This design was run with a modified .lib file in place of the original IHP SG13G2 PDK's. Gate delays, capacitances and power were changed (see the excerpt below), so these are not the results of the original IHP SG13G2. The PDK's .lef, .gds and wire RC files are unchanged.

[src/rtl/action_selector.sv]
// action_selector: epsilon-greedy policy stage for the double-Q datapath.
// Captures four signed Q16.16 values and an exploration threshold, finds the
// argmax with one signed comparator over three cycles, then reports the greedy
// action/value and the action actually taken (random when the LFSR value is at
// or below epsilon).
//
// Ports:
//   clk, rst          clock, asynchronous active-low reset
//   in_valid/in_ready input handshake (in_ready = state is IDLE)
//   Q0..Q3            signed Q16.16 Q-values for actions 0..3
//   epsilon           unsigned exploration threshold
//   out_valid/ready   output handshake
//   A                 action taken
//   Amax, Qmax        greedy action and its value
//   explore           1 when A came from the LFSR
module action_selector #(
  parameter logic [15:0] SEED     = 16'hACE1,
  parameter int unsigned RAND_LSB = 8
) (
  input  logic        clk,
  input  logic        rst,
  input  logic        in_valid,
  output logic        in_ready,
  input  logic [31:0] Q0,
  input  logic [31:0] Q1,
  input  logic [31:0] Q2,
  input  logic [31:0] Q3,
  input  logic [15:0] epsilon,
  output logic        out_valid,
  input  logic        out_ready,
  output logic [1:0]  A,
  output logic [1:0]  Amax,
  output logic [31:0] Qmax,
  output logic        explore
);

  localparam int unsigned QW = 32;
  localparam int unsigned EW = 16;
  localparam int unsigned AW = 2;
  localparam int unsigned LW = 16;
  localparam logic [LW-1:0] TAPS = 16'hB400;

  typedef enum logic [2:0] {
    IDLE = 3'd0,
    CMP1 = 3'd1,
    CMP2 = 3'd2,
    CMP3 = 3'd3,
    DONE = 3'd4
  } state_e;

  state_e               state_q, state_d;
  logic signed [QW-1:0] q1_q, q1_d;
  logic signed [QW-1:0] q2_q, q2_d;
  logic signed [QW-1:0] q3_q, q3_d;
  logic [EW-1:0]        eps_q, eps_d;
  logic signed [QW-1:0] best_val_q, best_val_d;
  logic [AW-1:0]        best_idx_q, best_idx_d;
  logic                 out_valid_q, out_valid_d;
  logic [AW-1:0]        a_q, a_d;
  logic [AW-1:0]        amax_q, amax_d;
  logic [QW-1:0]        qmax_q, qmax_d;
  logic                 explore_q, explore_d;
  logic [LW-1:0]        lfsr_q, lfsr_d;

  // Shared comparator datapath
  logic signed [QW-1:0] cmp_val;
  logic [AW-1:0]        cmp_idx;
  logic                 cmp_gt;
  logic signed [QW-1:0] fin_val;
  logic [AW-1:0]        fin_idx;
  logic                 explore_c;
  logic [AW-1:0]        rand_act;

  assign in_ready  = (state_q == IDLE);
  assign out_valid = out_valid_q;
  assign A         = a_q;
  assign Amax      = amax_q;
  assign Qmax      = qmax_q;
  assign explore   = explore_q;

  // Select the candidate for this compare cycle; strict > keeps the lower index on ties
  always_comb begin
    cmp_val = q1_q;
    cmp_idx = AW'(1);
    case (state_q)
      CMP2: begin
        cmp_val = q2_q;
        cmp_idx = AW'(2);
      end
      CMP3: begin
        cmp_val = q3_q;
        cmp_idx = AW'(3);
      end
      default: begin
        cmp_val = q1_q;
        cmp_idx = AW'(1);
      end
    endcase
    cmp_gt  = (cmp_val > best_val_q);
    fin_val = cmp_gt ? cmp_val : best_val_q;
    fin_idx = cmp_gt ? cmp_idx : best_idx_q;
  end

  // Galois LFSR step and exploration decision (LFSR is never zero)
  always_comb begin
    lfsr_d    = {1'b0, lfsr_q[LW-1:1]} ^ (lfsr_q[0] ? TAPS : LW'(0));
    explore_c = (lfsr_q <= eps_q);
    rand_act  = lfsr_q[RAND_LSB +: AW];
  end

  // Next-state and output logic
  always_comb begin
    state_d     = state_q;
    q1_d        = q1_q;
    q2_d        = q2_q;
    q3_d        = q3_q;
    eps_d       = eps_q;
    best_val_d  = best_val_q;
    best_idx_d  = best_idx_q;
    out_valid_d = out_valid_q;
    a_d         = a_q;
    amax_d      = amax_q;
    qmax_d      = qmax_q;
    explore_d   = explore_q;

    case (state_q)
      IDLE: begin
        if (in_valid) begin
          q1_d       = Q1;
          q2_d       = Q2;
          q3_d       = Q3;
          eps_d      = epsilon;
          best_val_d = Q0;
          best_idx_d = AW'(0);
          state_d    = CMP1;
        end
      end
      CMP1: begin
        best_val_d = fin_val;
        best_idx_d = fin_idx;
        state_d    = CMP2;
      end
      CMP2: begin
        best_val_d = fin_val;
        best_idx_d = fin_idx;
        state_d    = CMP3;
      end
      CMP3: begin
        best_val_d  = fin_val;
        best_idx_d  = fin_idx;
        amax_d      = fin_idx;
        qmax_d      = fin_val;
        explore_d   = explore_c;
        a_d         = explore_c ? rand_act : fin_idx;
        out_valid_d = 1'b1;
        state_d     = DONE;
      end
      DONE: begin
        // Result is held until the consumer takes it
        if (out_ready) begin
          out_valid_d = 1'b0;
          state_d     = IDLE;
        end
      end
      default: begin
        state_d     = IDLE;
        out_valid_d = 1'b0;
      end
    endcase
  end

  // State and output registers; reset aborts any transaction in flight
  always_ff @(posedge clk or negedge rst) begin
    if (!rst) begin
      state_q     <= IDLE;
      q1_q        <= '0;
      q2_q        <= '0;
      q3_q        <= '0;
      eps_q       <= '0;
      best_val_q  <= '0;
      best_idx_q  <= '0;
      out_valid_q <= 1'b0;
      a_q         <= '0;
      amax_q      <= '0;
      qmax_q      <= '0;
      explore_q   <= 1'b0;
      lfsr_q      <= SEED;
    end else begin
      state_q     <= state_d;
      q1_q        <= q1_d;
      q2_q        <= q2_d;
      q3_q        <= q3_d;
      eps_q       <= eps_d;
      best_val_q  <= best_val_d;
      best_idx_q  <= best_idx_d;
      out_valid_q <= out_valid_d;
      a_q         <= a_d;
      amax_q      <= amax_d;
      qmax_q      <= qmax_d;
      explore_q   <= explore_d;
      lfsr_q      <= lfsr_d;
    end
  end

endmodule

[config.mk]
export PLATFORM = ihp-sg13g2
export DESIGN_NAME = action_selector
export DESIGN_NICKNAME = d
export VERILOG_FILES = /design/src/rtl/action_selector.sv
export SDC_FILE = /design/constraint.sdc
export NUM_CORES = 1
export LEC_CHECK = 0
export ABC_AREA = 1
export BUFFER_PORTS_ARGS = -buffer_cell sg13g2_buf_2
export CELL_PAD_IN_SITES_DETAIL_PLACEMENT = 2
export CELL_PAD_IN_SITES_GLOBAL_PLACEMENT = 2
export CORE_MARGIN = 18
export CORE_UTILIZATION = 41
export DETAILED_ROUTE_END_ITERATION = 10
export LIB_FILES = /design/modified/sg13g2_stdcell_typ_1p20V_25C.lib
export PLACE_DENSITY = 0.95
export SYNTH_ARGS = -nofsm -noshare
export SYNTH_HDL_FRONTEND = slang
export SYNTH_SLANG_ARGS = --single-unit
[constraint.sdc]
create_clock -name clk -period 7.7 [get_ports clk]
set_input_delay 1.54 -clock clk [delete_from_list [all_inputs] [get_ports clk]]
set_output_delay 1.54 -clock clk [all_outputs]
set_load 0.02 [all_outputs]
[ihp-sg13g2_excerpts/config.mk]
# From ihp-sg13g2/config.mk (excerpt)
# The design's config.mk overrides what is set with ?=.
export DONT_USE_CELLS += \
sg13g2_lgcp_1 \
sg13g2_sighold \
sg13g2_slgcp_1 \
sg13g2_dfrbp_2
export MIN_ROUTING_LAYER    ?= Metal2
export MAX_ROUTING_LAYER    ?= Metal5
[ihp-sg13g2_excerpts/tech.lef]
# From ihp-sg13g2/lef/sg13g2_tech.lef (excerpt)
LAYER Metal1
  TYPE ROUTING ;
  DIRECTION HORIZONTAL ;
  PITCH 0.42 ;
  WIDTH 0.16 ;
END Metal1
LAYER Metal2
  TYPE ROUTING ;
  DIRECTION VERTICAL ;
  PITCH 0.48 ;
  WIDTH 0.20 ;
END Metal2
LAYER Metal3
  TYPE ROUTING ;
  DIRECTION HORIZONTAL ;
  PITCH 0.42 ;
  WIDTH 0.20 ;
END Metal3
LAYER Metal4
  TYPE ROUTING ;
  DIRECTION VERTICAL ;
  PITCH 0.48 ;
  WIDTH 0.20 ;
END Metal4
LAYER Metal5
  TYPE ROUTING ;
  DIRECTION HORIZONTAL ;
  PITCH 0.42 ;
  WIDTH 0.20 ;
END Metal5
# From ihp-sg13g2/lef/sg13g2_stdcell.lef (excerpt)
SITE CoreSite
  CLASS CORE ;
  SIZE 0.48 BY 3.78 ;
END CoreSite
[ihp-sg13g2_excerpts/setRC.tcl]
# From ihp-sg13g2/setRC.tcl (excerpt)
# kohm/um and pF/um, for estimates until the routed wires are extracted.
set_layer_rc -layer Metal2 -resistance 2.53519E-03 -capacitance 1.69121E-04
set_layer_rc -layer Metal3 -resistance 1.54329E-03 -capacitance 1.82832E-04
set_layer_rc -layer Metal4 -resistance 6.31424E-04 -capacitance 1.66454E-04
set_layer_rc -layer Metal5 -resistance 6.84051E-04 -capacitance 8.57431E-05
set_wire_rc -signal -resistance 2.07259E-03 -capacitance 1.73072E-04
set_wire_rc -clock -resistance 2.48603E-03 -capacitance 1.44812E-04
[ihp-sg13g2_excerpts/modified/cells.lib]
/* modified .lib: these are not the original PDK's values */
/* An excerpt, not the whole library; the values are the modified ones that the flow read. Cells:
   for some kinds of gate, the type with the most total area after synthesis (run 1). It also covers
   part of the worst setup path after layout (run 1). Some of that path's arcs have their delay
   table, with only the index points near the path's slews and loads. The other tables are samples,
   cut to their first index points. Everything else is left out. */
/* /design/modified/sg13g2_stdcell_typ_1p20V_25C.lib (modified) */
library (sg13g2_stdcell_typ_1p20V_25C) {
  delay_model : table_lookup;
  capacitive_load_unit (1,pf);
  leakage_power_unit : "1pW";
  time_unit : "1ns";
  voltage_unit : "1V";
  input_threshold_pct_fall : 50;
  input_threshold_pct_rise : 50;
  nom_voltage : 1.2;
  output_threshold_pct_fall : 50;
  output_threshold_pct_rise : 50;
  slew_lower_threshold_pct_fall : 20;
  slew_lower_threshold_pct_rise : 20;
  slew_upper_threshold_pct_fall : 80;
  slew_upper_threshold_pct_rise : 80;
  power_lut_template (POWER_7x7ds1) {
    variable_1 : input_transition_time;
    variable_2 : total_output_net_capacitance;
  }
  lu_table_template (TIMING_DELAY_7x7ds1) {
    variable_1 : input_net_transition;
    variable_2 : total_output_net_capacitance;
  }
  power_lut_template (passive_POWER_7x1ds1) {
    variable_1 : input_transition_time;
  }
  cell (sg13g2_a21oi_1) {
    area : 9.072;
    cell_leakage_power : 298.785;
    pin (Y) {
      direction : "output";
      function : "!((A1*A2)+B1)";
      timing () {
        related_pin : "A1";
        timing_sense : negative_unate;
        timing_type : combinational;
        cell_rise (TIMING_DELAY_7x7ds1) {
          index_1 ("0.174, 0.3294");
          index_2 ("0.001, 0.0234, 0.039");
          values ( \
            "0.142248, 0.391061, 0.541298", \
            "0.170955, 0.46999, 0.630083" \
          );
        }
      }
    }
    pin (A1) {
      direction : "input";
      capacitance : 0.00427977;
      rise_capacitance : 0.00424001;
      fall_capacitance : 0.00431953;
    }
    pin (A2) {
      direction : "input";
      capacitance : 0.00433028;
      rise_capacitance : 0.00439606;
      fall_capacitance : 0.00426449;
    }
    pin (B1) {
      direction : "input";
      capacitance : 0.00408717;
      rise_capacitance : 0.0041873;
      fall_capacitance : 0.00398706;
    }
  }
  cell (sg13g2_and2_1) {
    area : 9.072;
    cell_leakage_power : 275.22;
    pin (X) {
      direction : "output";
      function : "(A*B)";
      timing () {
        related_pin : "A";
        timing_sense : positive_unate;
        timing_type : combinational;
        cell_rise (TIMING_DELAY_7x7ds1) {
          index_1 ("0.0186, 0.0966, 0.174");
          index_2 ("0.001, 0.0234, 0.039");
          values ( \
            "0.0928165, 0.189115, 0.250299", \
            "0.137882, 0.235543, 0.296621", \
            "0.167455, 0.266273, 0.327667" \
          );
        }
      }
    }
    pin (A) {
      direction : "input";
      capacitance : 0.00292394;
      rise_capacitance : 0.00292603;
      fall_capacitance : 0.00292185;
    }
    pin (B) {
      direction : "input";
      capacitance : 0.00291654;
      rise_capacitance : 0.00297792;
      fall_capacitance : 0.00285515;
    }
  }
  cell (sg13g2_buf_1) {
    area : 7.2576;
    cell_leakage_power : 152.237;
    pin (X) {
      direction : "output";
      function : "A";
      timing () {
        related_pin : "A";
        timing_sense : positive_unate;
        timing_type : combinational;
        cell_rise (TIMING_DELAY_7x7ds1) {
          index_1 ("0.174, 0.3294, 0.6408");
          index_2 ("0.0234, 0.039, 0.0648");
          values ( \
            "0.244214, 0.30651, 0.409379", \
            "0.289867, 0.352046, 0.45445", \
            "0.356081, 0.417727, 0.520001" \
          );
        }
      }
    }
    pin (A) {
      direction : "input";
      capacitance : 0.00219549;
      rise_capacitance : 0.00222395;
      fall_capacitance : 0.00216703;
    }
  }
  cell (sg13g2_dfrbpq_1) {
    area : 48.9888;
    cell_leakage_power : 699.407;
    pin (Q) {
      direction : "output";
      function : "IQ";
      timing () {
        related_pin : "CLK";
        timing_sense : non_unate;
        timing_type : rising_edge;
        cell_rise (TIMING_DELAY_7x7ds1) {
          index_1 ("0.0186, 0.0966");
          index_2 ("0.039, 0.0648");
          values ( \
            "0.410552, 0.52195", \
            "0.469858, 0.580701" \
          );
        }
      }
    }
    pin (CLK) {
      direction : "input";
      capacitance : 0.00296356;
      rise_capacitance : 0.0031772;
      fall_capacitance : 0.0027143;
      internal_power () {
        rise_power (passive_POWER_7x1ds1) {
          index_1 ("0.0186, 0.0966");
          values ( \
            "0.0146922, 0.0141785" \
          );
        }
      }
    }
    pin (D) {
      direction : "input";
      capacitance : 0.00151899;
      rise_capacitance : 0.0015082;
      fall_capacitance : 0.0015298;
    }
    pin (RESET_B) {
      direction : "input";
      capacitance : 0.00544273;
      rise_capacitance : 0.00545335;
      fall_capacitance : 0.00543387;
    }
    ff (IQ,IQN) {
      clear : "RESET_B'";
      clocked_on : "CLK";
      next_state : "D";
    }
  }
  cell (sg13g2_inv_1) {
    area : 5.4432;
    cell_leakage_power : 76.2339;
    pin (Y) {
      direction : "output";
      function : "!(A)";
      timing () {
        related_pin : "A";
        timing_sense : negative_unate;
        timing_type : combinational;
        cell_rise (TIMING_DELAY_7x7ds1) {
          index_1 ("0.0186, 0.0966, 0.174");
          index_2 ("0.001, 0.0234");
          values ( \
            "0.0283793, 0.117158", \
            "0.0549701, 0.175783", \
            "0.0682538, 0.222221" \
          );
        }
      }
    }
    pin (A) {
      direction : "input";
      capacitance : 0.00286745;
      rise_capacitance : 0.0029192;
      fall_capacitance : 0.00281571;
    }
  }
  cell (sg13g2_mux2_1) {
    area : 18.144;
    cell_leakage_power : 504.995;
    pin (X) {
      direction : "output";
      function : "(!S*A0)+(S*A1)";
      timing () {
        related_pin : "A0";
        timing_sense : positive_unate;
        timing_type : combinational;
        cell_rise (TIMING_DELAY_7x7ds1) {
          index_1 ("0.0186, 0.0966, 0.174");
          index_2 ("0.001, 0.0234, 0.039");
          values ( \
            "0.099536, 0.188509, 0.244435", \
            "0.144279, 0.233672, 0.289719", \
            "0.174726, 0.265244, 0.321472" \
          );
        }
      }
      internal_power () {
        related_pin : "S";
        rise_power (POWER_7x7ds1) {
          index_1 ("0.0186, 0.0966, 0.174");
          index_2 ("0.001, 0.0234");
          values ( \
            "0.0103475, 0.0107814", \
            "0.0102434, 0.0106553", \
            "0.0102078, 0.010539" \
          );
        }
      }
    }
    pin (A0) {
      direction : "input";
      capacitance : 0.00275274;
      rise_capacitance : 0.00279478;
      fall_capacitance : 0.0027107;
    }
    pin (A1) {
      direction : "input";
      capacitance : 0.00285576;
      rise_capacitance : 0.00289763;
      fall_capacitance : 0.0028139;
    }
    pin (S) {
      direction : "input";
      capacitance : 0.00499981;
      rise_capacitance : 0.00504562;
      fall_capacitance : 0.00495399;
    }
  }
  cell (sg13g2_nand2_1) {
    area : 7.2576;
    cell_leakage_power : 152.742;
    pin (Y) {
      direction : "output";
      function : "!(A*B)";
    }
    pin (A) {
      direction : "input";
      capacitance : 0.00366513;
      rise_capacitance : 0.0037181;
      fall_capacitance : 0.00361216;
    }
    pin (B) {
      direction : "input";
      capacitance : 0.00378221;
      rise_capacitance : 0.00393196;
      fall_capacitance : 0.00363245;
    }
  }
  cell (sg13g2_nand3_1) {
    area : 9.072;
    pin (Y) {
      direction : "output";
      function : "!(A*B*C)";
      timing () {
        related_pin : "C";
        timing_sense : negative_unate;
        timing_type : combinational;
        cell_fall (TIMING_DELAY_7x7ds1) {
          index_1 ("0.0186, 0.0966");
          index_2 ("0.001, 0.0234");
          values ( \
            "0.0925848, 0.311871", \
            "0.134286, 0.362496" \
          );
        }
      }
    }
    pin (A) {
      direction : "input";
      capacitance : 0.00365731;
      rise_capacitance : 0.00370299;
      fall_capacitance : 0.00361163;
    }
    pin (B) {
      direction : "input";
      capacitance : 0.00382205;
      rise_capacitance : 0.00395594;
      fall_capacitance : 0.00368817;
    }
    pin (C) {
      direction : "input";
      capacitance : 0.00378355;
      rise_capacitance : 0.00393732;
      fall_capacitance : 0.00362977;
    }
  }
  cell (sg13g2_nor2_1) {
    area : 7.2576;
    cell_leakage_power : 102.825;
    pin (Y) {
      direction : "output";
      function : "!(A+B)";
      internal_power () {
        related_pin : "B";
        rise_power (POWER_7x7ds1) {
          index_1 ("0.0186, 0.0966, 0.174");
          index_2 ("0.001, 0.0234");
          values ( \
            "0.00249055, 0.00295639", \
            "0.00239755, 0.00267397", \
            "0.00256935, 0.00264931" \
          );
        }
      }
    }
    pin (A) {
      direction : "input";
      capacitance : 0.00301027;
      rise_capacitance : 0.00298206;
      fall_capacitance : 0.00303849;
    }
    pin (B) {
      direction : "input";
      capacitance : 0.00288987;
      rise_capacitance : 0.00296284;
      fall_capacitance : 0.00281689;
    }
  }
  cell (sg13g2_nor2b_2) {
    area : 12.7008;
    pin (Y) {
      direction : "output";
      function : "!(A+!B_N)";
      timing () {
        related_pin : "A";
        timing_sense : negative_unate;
        timing_type : combinational;
        cell_rise (TIMING_DELAY_7x7ds1) {
          index_1 ("0.0186, 0.0966, 0.174");
          index_2 ("0.0468, 0.078");
          values ( \
            "0.170256, 0.262234", \
            "0.206288, 0.298408", \
            "0.240538, 0.333972" \
          );
        }
      }
    }
    pin (A) {
      direction : "input";
      capacitance : 0.00561493;
      rise_capacitance : 0.0057697;
      fall_capacitance : 0.00546018;
    }
    pin (B_N) {
      direction : "input";
      capacitance : 0.00265367;
      rise_capacitance : 0.00269777;
      fall_capacitance : 0.00260956;
    }
  }
  cell (sg13g2_o21ai_1) {
    area : 9.072;
    cell_leakage_power : 186.161;
    pin (Y) {
      direction : "output";
      function : "!((A1+A2)*B1)";
      timing () {
        related_pin : "A1";
        timing_sense : negative_unate;
        timing_type : combinational;
        cell_rise (TIMING_DELAY_7x7ds1) {
          index_1 ("0.0186, 0.0966");
          index_2 ("0.001, 0.0234");
          values ( \
            "0.101599, 0.339913", \
            "0.144929, 0.389169" \
          );
        }
      }
    }
    pin (A1) {
      direction : "input";
      capacitance : 0.00350641;
      rise_capacitance : 0.00360275;
      fall_capacitance : 0.00341008;
    }
    pin (A2) {
      direction : "input";
      capacitance : 0.00347422;
      rise_capacitance : 0.00366864;
      fall_capacitance : 0.00327981;
    }
    pin (B1) {
      direction : "input";
      capacitance : 0.00333802;
      rise_capacitance : 0.0034316;
      fall_capacitance : 0.00324443;
    }
  }
  cell (sg13g2_xnor2_1) {
    area : 14.5152;
    cell_leakage_power : 469.388;
    pin (Y) {
      direction : "output";
      function : "!(A^B)";
      timing () {
        related_pin : "A";
        timing_sense : non_unate;
        timing_type : combinational;
        cell_rise (TIMING_DELAY_7x7ds1) {
          index_1 ("0.0186, 0.0966, 0.174");
          index_2 ("0.001, 0.0234");
          values ( \
            "0.0582038, 0.199464", \
            "0.0876734, 0.233884", \
            "0.105981, 0.263613" \
          );
        }
      }
    }
    pin (A) {
      direction : "input";
      capacitance : 0.0053407;
      rise_capacitance : 0.00537223;
      fall_capacitance : 0.00530917;
    }
    pin (B) {
      direction : "input";
      capacitance : 0.00483389;
      rise_capacitance : 0.00485413;
      fall_capacitance : 0.00481366;
    }
  }
}
Results with the modified .lib:
Cells and area after synthesis (run 1), for the excerpt's cell types
cells by type
  cell type         count  area (µm²)
  dfrbpq_1          203    9944.7
  mux2_1            112    2032.1
  nor2_1            215    1560.4
  inv_1             154    838.3
  o21ai_1           32     290.3
  buf_1             35     254.0
  a21oi_1           22     199.6
  nand2_1           20     145.2
  nand3_1           8      72.6
  nor2b_2           4      50.8
  xnor2_1           2      29.0
  and2_1            1      9.1
  other types (20)  396    4334.0
  total             1204   19760.1

Slew, load and delay along the final worst setup path (run 1)
With extracted wires. A load is pins plus wire; the timer also models wire resistance, so a delay can differ from the table's value at that load.

start of the path
  kind = register to register
  launch clock arrival = 0.4579 ns

arc by arc
  cell type  arc     edges       input wire delay (ns)  slew at the input (ns)  output load (pF)  cell delay (ns)
  dfrbpq_1   CLK->Q  rise->rise  0.0000                 0.0402                  0.0494            0.4711
  inv_8      A->Y    rise->fall  0.0011                 0.3170                  0.0232            0.0904
  nor2_2     B->Y    fall->rise  0.0002                 0.0722                  0.0461            0.1933
  buf_1      A->X    rise->rise  0.0004                 0.2148                  0.0398            0.3212
  buf_1      A->X    rise->rise  0.0003                 0.2397                  0.0496            0.3666
  buf_1      A->X    rise->rise  0.0020                 0.2964                  0.0324            0.3158
  nor2b_1    A->Y    rise->fall  0.0000                 0.1983                  0.0063            0.0833
  inv_1      A->Y    fall->rise  0.0001                 0.0577                  0.0050            0.0606
  nand3_1    C->Y    rise->fall  0.0000                 0.0484                  0.0196            0.2935
  a21oi_1    A1->Y   fall->rise  0.0004                 0.2954                  0.0124            0.3108
  nand2_1    A->Y    rise->fall  0.0002                 0.2387                  0.0130            0.2491
  nor2_1     B->Y    fall->rise  0.0002                 0.1966                  0.0082            0.1311
  and2_1     A->X    rise->rise  0.0001                 0.1116                  0.0110            0.1871
  nand2_2    B->Y    rise->fall  0.0002                 0.0809                  0.0110            0.1241
  nor2_2     B->Y    fall->rise  0.0000                 0.0950                  0.0036            0.0618
  nor2b_2    B_N->Y  rise->rise  0.0000                 0.0480                  0.0044            0.1050
  nor2b_1    A->Y    rise->fall  0.0000                 0.0395                  0.0229            0.0863
  nor2b_2    A->Y    fall->rise  0.0002                 0.0828                  0.0469            0.1997
  buf_1      A->X    rise->rise  0.0003                 0.2100                  0.0467            0.3470
  buf_1      A->X    rise->rise  0.0004                 0.2798                  0.0573            0.4099
  nor2_2     B->Y    rise->fall  0.0005                 0.3406                  0.0150            0.1205
  nor3_2     C->Y    fall->rise  0.0002                 0.0901                  0.0101            0.1120
  nor2_1     B->Y    rise->fall  0.0002                 0.1139                  0.0064            0.0667
  nor2_2     B->Y    fall->rise  0.0000                 0.0546                  0.0060            0.0584
  inv_1      A->Y    rise->fall  0.0001                 0.0489                  0.0035            0.0475

at the end point
  data arrival time = 5.2780 ns
  data required time = 7.9928 ns
  path slack = 2.7148 ns

Results with the modified .lib:
==> impl_metrics.py, run 1 <==
metrics = {
    "timing": {
        "tns_ns": 0,
        "finalCriticalPeriod_ns": 4.99,
        "final-setup-viol-count": 0,
        "share_of_the_clock_period_used_by_the_worst_path_pct": 64.7,
        "timing_worst_slew_pin_value_ns": 0.718,
        "relative_slew_slack_pct": 71.4,
        "report.final.slew_viol_count": 0,
        "setup_repair_after_global_routing_missed_its_margin": "false",
        "max_freq_mhz": 201,
        "final_hold_viol_count": 0,
        "fanout_violations": 0,
        "finClkSkew_ns": 0.0102,
    },
    "floorplan": {
        "total_die_area_mm2": 0.0653,
        "core_mm2": 0.0472,
        "boundaryPins": 187,
        "chipHeight_um": 256,
        "chipWidth_um": 256,
        "rows": 57,
        "initial_cell_density_of_the_core_pct": 41.9,
        "n_tap_cell": 0,
    },
    "global_route": {
        "global_route.usage.total_pct": 10.6,
        "maximum_number_of_pins_on_one_net_before_global_route_repair": 9,
        "antenna_found_initial": 0,
        "grt-ovfl-total": 0,
        "grt_pass1_vias": 9902,
        "grt_first_pass_wirelength_um": 78800,
    },
    "drt": {
        "final_antenna_net_count": 0,
        "via_per_inst": 6.21,
        "num_vias": 9114,
        "drcViolationCount": 0,
        "wl_per_cell_um": 36.0,
        "routed_wl_um": 52900,
        "number_of_search_and_repair_iterations_in_the_first_detailed_routing_pass": 4,
        "drt_iter0_drc": 500,
    },
    "layout": {
        "drive_above_1_share_pct": 23.0,
        "final_nets": 1615,
        "multi_input_area_mm2": 0.00821,
        "nFillCells": 2987,
        "area_growth_pct": 15.9,
        "ff_latch_area_mm2": 0.00994,
        "antennaDiodeCount": 0,
    },
    "yosys": {
        "synth.yosys.seq_area_share_pct": 50.3,
        "netlist_area_mm2": 0.0198,
        "mappedNetlistNets": 1352,
        "count_of_synthesis_stage_warnings_from_yosys": 1,
        "ys_types": 32,
        "synth-seq-cells": 203,
        "synth.avg_cell_area_um2": 16.4,
        "postSynthCellCount": 1204,
    },
    "critical_path": {
        "crit_path_max_fanout": 8,
        "critical_path_class": "register to register",
        "worst_setup_end_kind": "register",
        "cp_data_arrival_time_ns": 5.28,
        "worst-endpoint-required_ns": 7.99,
        "cp-start-kind": "register",
    },
    "clock_network": {
        "cts_inserted_buffers": 31,
        "clock-root-buffer": "sg13g2_buf_8",
        "cts_repair_resize_count": 0,
        "clkLatencyLatePin_ns": 0.47,
        "cts.sink_count": 203,
        "worst_case_clock_buffer_depth": 3,
        "cts.htree.levels": 2,
        "cts_tree": "built",
        "cts_setup_buffers": 0,
        "path_clk_slew_ns": 0.04,
        "cts_hold_repair.buffers": 0,
    },
    "hold_path": {
        "holdCritPathClass": "register to register",
    },
    "run_status": {
        "outcome": "finished clean",
    },
    "flow_run": {
        "max_cap_violations": 0,
    },
    "placed_design": {
        "portBuffers": 186,
        "dp.final_hpwl_um": 40400,
        "replace_congestion": 0.525,
    },
}
-- Yosys cell counts, drive strengths merged --
| master | count | area, um^2 |
|---|---|---|
| nor2 | 282 | 2290 |
| dfrbpq | 203 | 9940 |
| inv | 158 | 882 |
| nor3 | 136 | 1490 |
| nor2b | 130 | 1190 |
| mux2 | 112 | 2030 |
| buf | 59 | 726 |
| o21ai | 32 | 290 |
| nand2 | 25 | 200 |
| a21oi | 22 | 200 |
| a22oi | 15 | 163 |
| nand3 | 8 | 72.6 |
| nor4 | 8 | 109 |
| nand3b | 4 | 50.8 |
| nand2b | 3 | 27.2 |
| xnor2 | 2 | 29.0 |
| xor2 | 2 | 29.0 |
| a221oi | 1 | 14.5 |
| and2 | 1 | 9.07 |
| nand4 | 1 | 10.9 |
-- layout by cell type, fill, tap and decap left out, drive strengths merged --
| master | count |
|---|---|
| buf | 323 |
| nor2 | 282 |
| dfrbpq | 203 |
| inv | 158 |
| nor3 | 136 |
| nor2b | 130 |
| mux2 | 112 |
| o21ai | 32 |
| nand2 | 25 |
| a21oi | 22 |
| a22oi | 15 |
| nand3 | 8 |
| nor4 | 8 |
| nand3b | 4 |
| nand2b | 3 |
| xnor2 | 2 |
| xor2 | 2 |
| and2 | 1 |
| a221oi | 1 |
| nand4 | 1 |
-- stage by stage --
step | worst slack, ns | util (%) | std cells | hold WS [ns] | instance area [um^2]
2_1_floorplan | 4.90 | - | 1204 | 0.302 | 19800
3_3_place_gp | 3.38 | 45.5 | 1434 | 0.322 | 21500
3_5_place_dp | 3.09 | 45.5 | 1434 | 0.323 | 21500
4_1_cts | 2.82 | 48.6 | 1468 | 0.348 | 22900
5_1_grt | 2.34 | 48.6 | 1468 | 0.363 | 22900
6_report | 2.71 | 48.6 | 1468 | 0.347 | 22900
-- per-layer routing --
metal,GRT usage (%),up-vias,wire length [um]
Metal3,15.9,157,22600
Metal2,27.5,4425,29000
Metal4,0.179,0,1270
Metal1,-,4532,-
Metal5,0,-,0
-- final timing paths --
check / from / to / slack (ns) / cells past startpoint
worst max-delay path: state_q[1]$_DFFE_PN0P_ / best_val_q[15]$_DFFE_PN0P_ / 2.71 / 24
worst min-delay path: lfsr_q[7]$_DFF_PN1_ / lfsr_q[6]$_DFF_PN1_ / 0.35 / 0
worst max register to register: state_q[1]$_DFFE_PN0P_ / best_val_q[15]$_DFFE_PN0P_ / 2.71 / 24
worst min register to register: lfsr_q[7]$_DFF_PN1_ / lfsr_q[6]$_DFF_PN1_ / 0.35 / 0
max in group asynchronous: rst / Qmax[11]$_DFFE_PN0P_ / 4.28 / 6
min in group asynchronous: rst / q3_q[10]$_DFFE_PN0P_ / 1.41 / 1
-- worst max-delay path: stages, from the launching register on --
cell	delay, ns
sg13g2_dfrbpq_1	0.47
sg13g2_inv_8	0.09
sg13g2_nor2_2	0.19
sg13g2_buf_1	0.32
sg13g2_buf_1	0.37
sg13g2_buf_1	0.32
sg13g2_nor2b_1	0.08
sg13g2_inv_1	0.06
sg13g2_nand3_1	0.29
sg13g2_a21oi_1	0.31
sg13g2_nand2_1	0.25
sg13g2_nor2_1	0.13
sg13g2_and2_1	0.19
sg13g2_nand2_2	0.12
sg13g2_nor2_2	0.06
sg13g2_nor2b_2	0.11
sg13g2_nor2b_1	0.09
sg13g2_nor2b_2	0.20
sg13g2_buf_1	0.35
sg13g2_buf_1	0.41
sg13g2_nor2_2	0.12
sg13g2_nor3_2	0.11
sg13g2_nor2_1	0.07
sg13g2_nor2_2	0.06
sg13g2_inv_1	0.05
-- cell type report --
type	count	share of cell area (%)
sequential	203	43.4
multi-input combinational	784	35.8
timing repair buffer	289	10.6
clock buffer	34	6.26
inverter	158	3.85
-- state kept, by name, indices dropped and copies added, names as in the netlist, 3 cells and up --
name        cells
q1_q           32
best_val_q     32
eps_q          16
q3_q           32
state_q         3
lfsr_q         16
q2_q           32
Qmax           32
-- logic make-up after synthesis --
| group | Yosys count | synth area share [%] |
|---|---|---|
| buf+inv | 217 | 8.14 |
| xor+xnor | 4 | 0.294 |
| compound gates | 70 | 3.38 |
| flops | 203 | 50.3 |
| mux | 112 | 10.3 |
| simple gates | 598 | 27.6 |
Power of run 1 is left out: the tool's default activity adds up to more than one toggle a clock period on the data nets, which glitch-free logic cannot reach.
==> inputs of run 2 (changes only) <==
Settings changed: CORE_UTILIZATION 41 to 38, PLACE_DENSITY 0.95 to 0.93.
Clock period 7.7 ns to 5.04 ns, I/O delays scaled along.
Results with the modified .lib:
==> run 2 against run 1 <==
Global-route usage fell by 1.1 points. Via count fell by 3.0%. Routed wire length fell by 4.2%. Die area rose by 6.8%. Register-to-register slack got worse by 1.9 ns. Cell count rose by 0.34%. Critical path depth fell by 1. Critical endpoint is now best_val_q[0]$_DFFE_PN0P_.
==> impl_metrics.py, run 2 (synthesized netlist as in run 1, its figures left out) <==
metrics = {
    "critical_path": {
        "worst_setup_end_kind": "register",
        "cp_num_buf_inv": 7,
        "cp-start-kind": "register",
        "cp_common_cell": "sg13g2_nor2_1",
        "timing.critical_path.cells": "inv_8, nor2_2, buf_1, buf_1, nor2b_1, nor3_1, inv_1, a21oi_1, nand2_1, nor2_1, and2_1, nand2_2, nor2_2, nor2b_2, nor2b_1, nor2b_2, buf_2, buf_2, nor2_1, nor3_1, nor2_1, nor2_1, inv_1",
        "critical_path_class": "register to register",
        "worst_path_largest_cell_delay_ns": 0.46,
        "critical_path.slowest_cell": "sg13g2_dfrbpq_1",
        "crit_path_max_fanout": 8,
        "worst-endpoint-required_ns": 5.33,
        "cp_data_arrival_time_ns": 4.52,
        "path_delay_family": "simple AND/OR/NAND/NOR gates",
    },
    "drt": {
        "num_vias": 8839,
        "drcViolationCount": 0,
        "number_of_search_and_repair_iterations_in_the_first_detailed_routing_pass": 4,
        "metal2_length_um": 28100,
        "metal3RoutedLength_um": 22100,
        "via_per_inst": 6.00,
        "routed_wl_um": 50700,
        "wl_per_cell_um": 34.4,
        "final_antenna_net_count": 0,
        "routed-wl-metal4_um": 524,
        "drt_iter0_drc": 414,
    },
    "clock_network": {
        "cts_tree": "built",
        "clkLatencyLatePin_ns": 0.46,
        "cts_hold_repair.buffers": 0,
        "cts_repair_resize_count": 0,
        "cts.htree.levels": 2,
        "cts.sink_count": 203,
        "cts_setup_buffers": 0,
        "cts_inserted_buffers": 31,
        "clock-root-buffer": "sg13g2_buf_8",
        "path_clk_slew_ns": 0.04,
        "worst_case_clock_buffer_depth": 3,
    },
    "global_route": {
        "grt-ovfl-total": 0,
        "global_route.usage.total_pct": 9.49,
        "maximum_number_of_pins_on_one_net_before_global_route_repair": 9,
        "antenna_found_initial": 0,
        "grt_pass1_vias": 9795,
        "grt_first_pass_wirelength_um": 76200,
    },
    "layout": {
        "area_growth_pct": 16.2,
        "drive_above_1_share_pct": 23.2,
        "layout_commonest_cell": "sg13g2_nor2_1",
        "nFillCells": 3357,
        "most-common-layout-cells": "215 x sg13g2_nor2_1, 203 x sg13g2_dfrbpq_1, 189 x sg13g2_buf_2, 154 x sg13g2_inv_1, 126 x sg13g2_nor2b_1",
        "final_nets": 1620,
        "finish.utilization_pct": 44.5,
        "antennaDiodeCount": 0,
        "multi_input_area_mm2": 0.00821,
        "ff_latch_area_mm2": 0.00994,
    },
    "timing": {
        "max_freq_mhz": 236,
        "relative_slew_slack_pct": 73.2,
        "setup_repair_after_global_routing_missed_its_margin": "false",
        "fanout_violations": 0,
        "final_hold_viol_count": 0,
        "finClkSkew_ns": 0.0120,
        "share_of_the_clock_period_used_by_the_worst_path_pct": 84.0,
        "tns_ns": 0,
        "timing_worst_slew_pin_value_ns": 0.672,
        "finalCriticalPeriod_ns": 4.24,
        "final-setup-viol-count": 0,
        "report.final.slew_viol_count": 0,
    },
    "floorplan": {
        "n_tap_cell": 0,
        "initial_cell_density_of_the_core_pct": 38.3,
        "total_die_area_mm2": 0.0697,
        "boundaryPins": 187,
        "chipHeight_um": 264,
        "core_mm2": 0.0516,
        "rows": 60,
        "chipWidth_um": 264,
    },
    "placed_design": {
        "portBuffers": 186,
        "dp.final_hpwl_um": 41700,
        "replace_congestion": 0.525,
    },
    "flow_run": {
        "max_cap_violations": 0,
    },
    "run_status": {
        "outcome": "finished clean",
    },
    "hold_path": {
        "holdCritPathClass": "register to register",
    },
}
==> run 2: changes by cell type in the layout (fill, tap and decap cells not counted), sizes merged <==
cell	before	now
buf	323	328
==> run 2: layout make-up <==
class	count	area share (%)
multi-input combinational	784	35.8
clock buffer	34	6.25
inverter	158	3.84
timing repair buffer	294	10.8
sequential	203	43.3
==> run 2: metrics by stage <==
stage               instances  instance area, um^2  setup slack, ns  hold slack [ns]
floorplan                1204                19800             2.24            0.302
global placement         1439                21500             1.06            0.329
detailed placement       1439                21500            0.818            0.315
CTS                      1473                23000            0.809            0.344
global route             1473                23000            0.385            0.358
finish                   1473                23000            0.804            0.342
==> run 2: metal layers <==
metal | GRT usage, % | up-vias | share of wire (%)
Metal5 | 0 | - | 0
Metal4 | 0.112 | 0 | 1.0
Metal3 | 14.8 | 68 | 44
Metal2 | 24.0 | 4199 | 55
Metal1 | - | 4572 | -
==> run 2: worst paths after layout <==
kind / from / depth (start not counted) / to / slack [ns]
max: state_q[1]$_DFFE_PN0P_ / 23 / best_val_q[0]$_DFFE_PN0P_ / 0.80
min: lfsr_q[6]$_DFF_PN1_ / 0 / lfsr_q[5]$_DFF_PN1_ / 0.34
max reg2reg: state_q[1]$_DFFE_PN0P_ / 23 / best_val_q[0]$_DFFE_PN0P_ / 0.80
min reg2reg: lfsr_q[6]$_DFF_PN1_ / 0 / lfsr_q[5]$_DFF_PN1_ / 0.34
max in group asynchronous: rst / 5 / q3_q[21]$_DFFE_PN0P_ / 2.55
min in group asynchronous: rst / 2 / q3_q[2]$_DFFE_PN0P_ / 1.23
Power of run 2 is left out for the same reason.
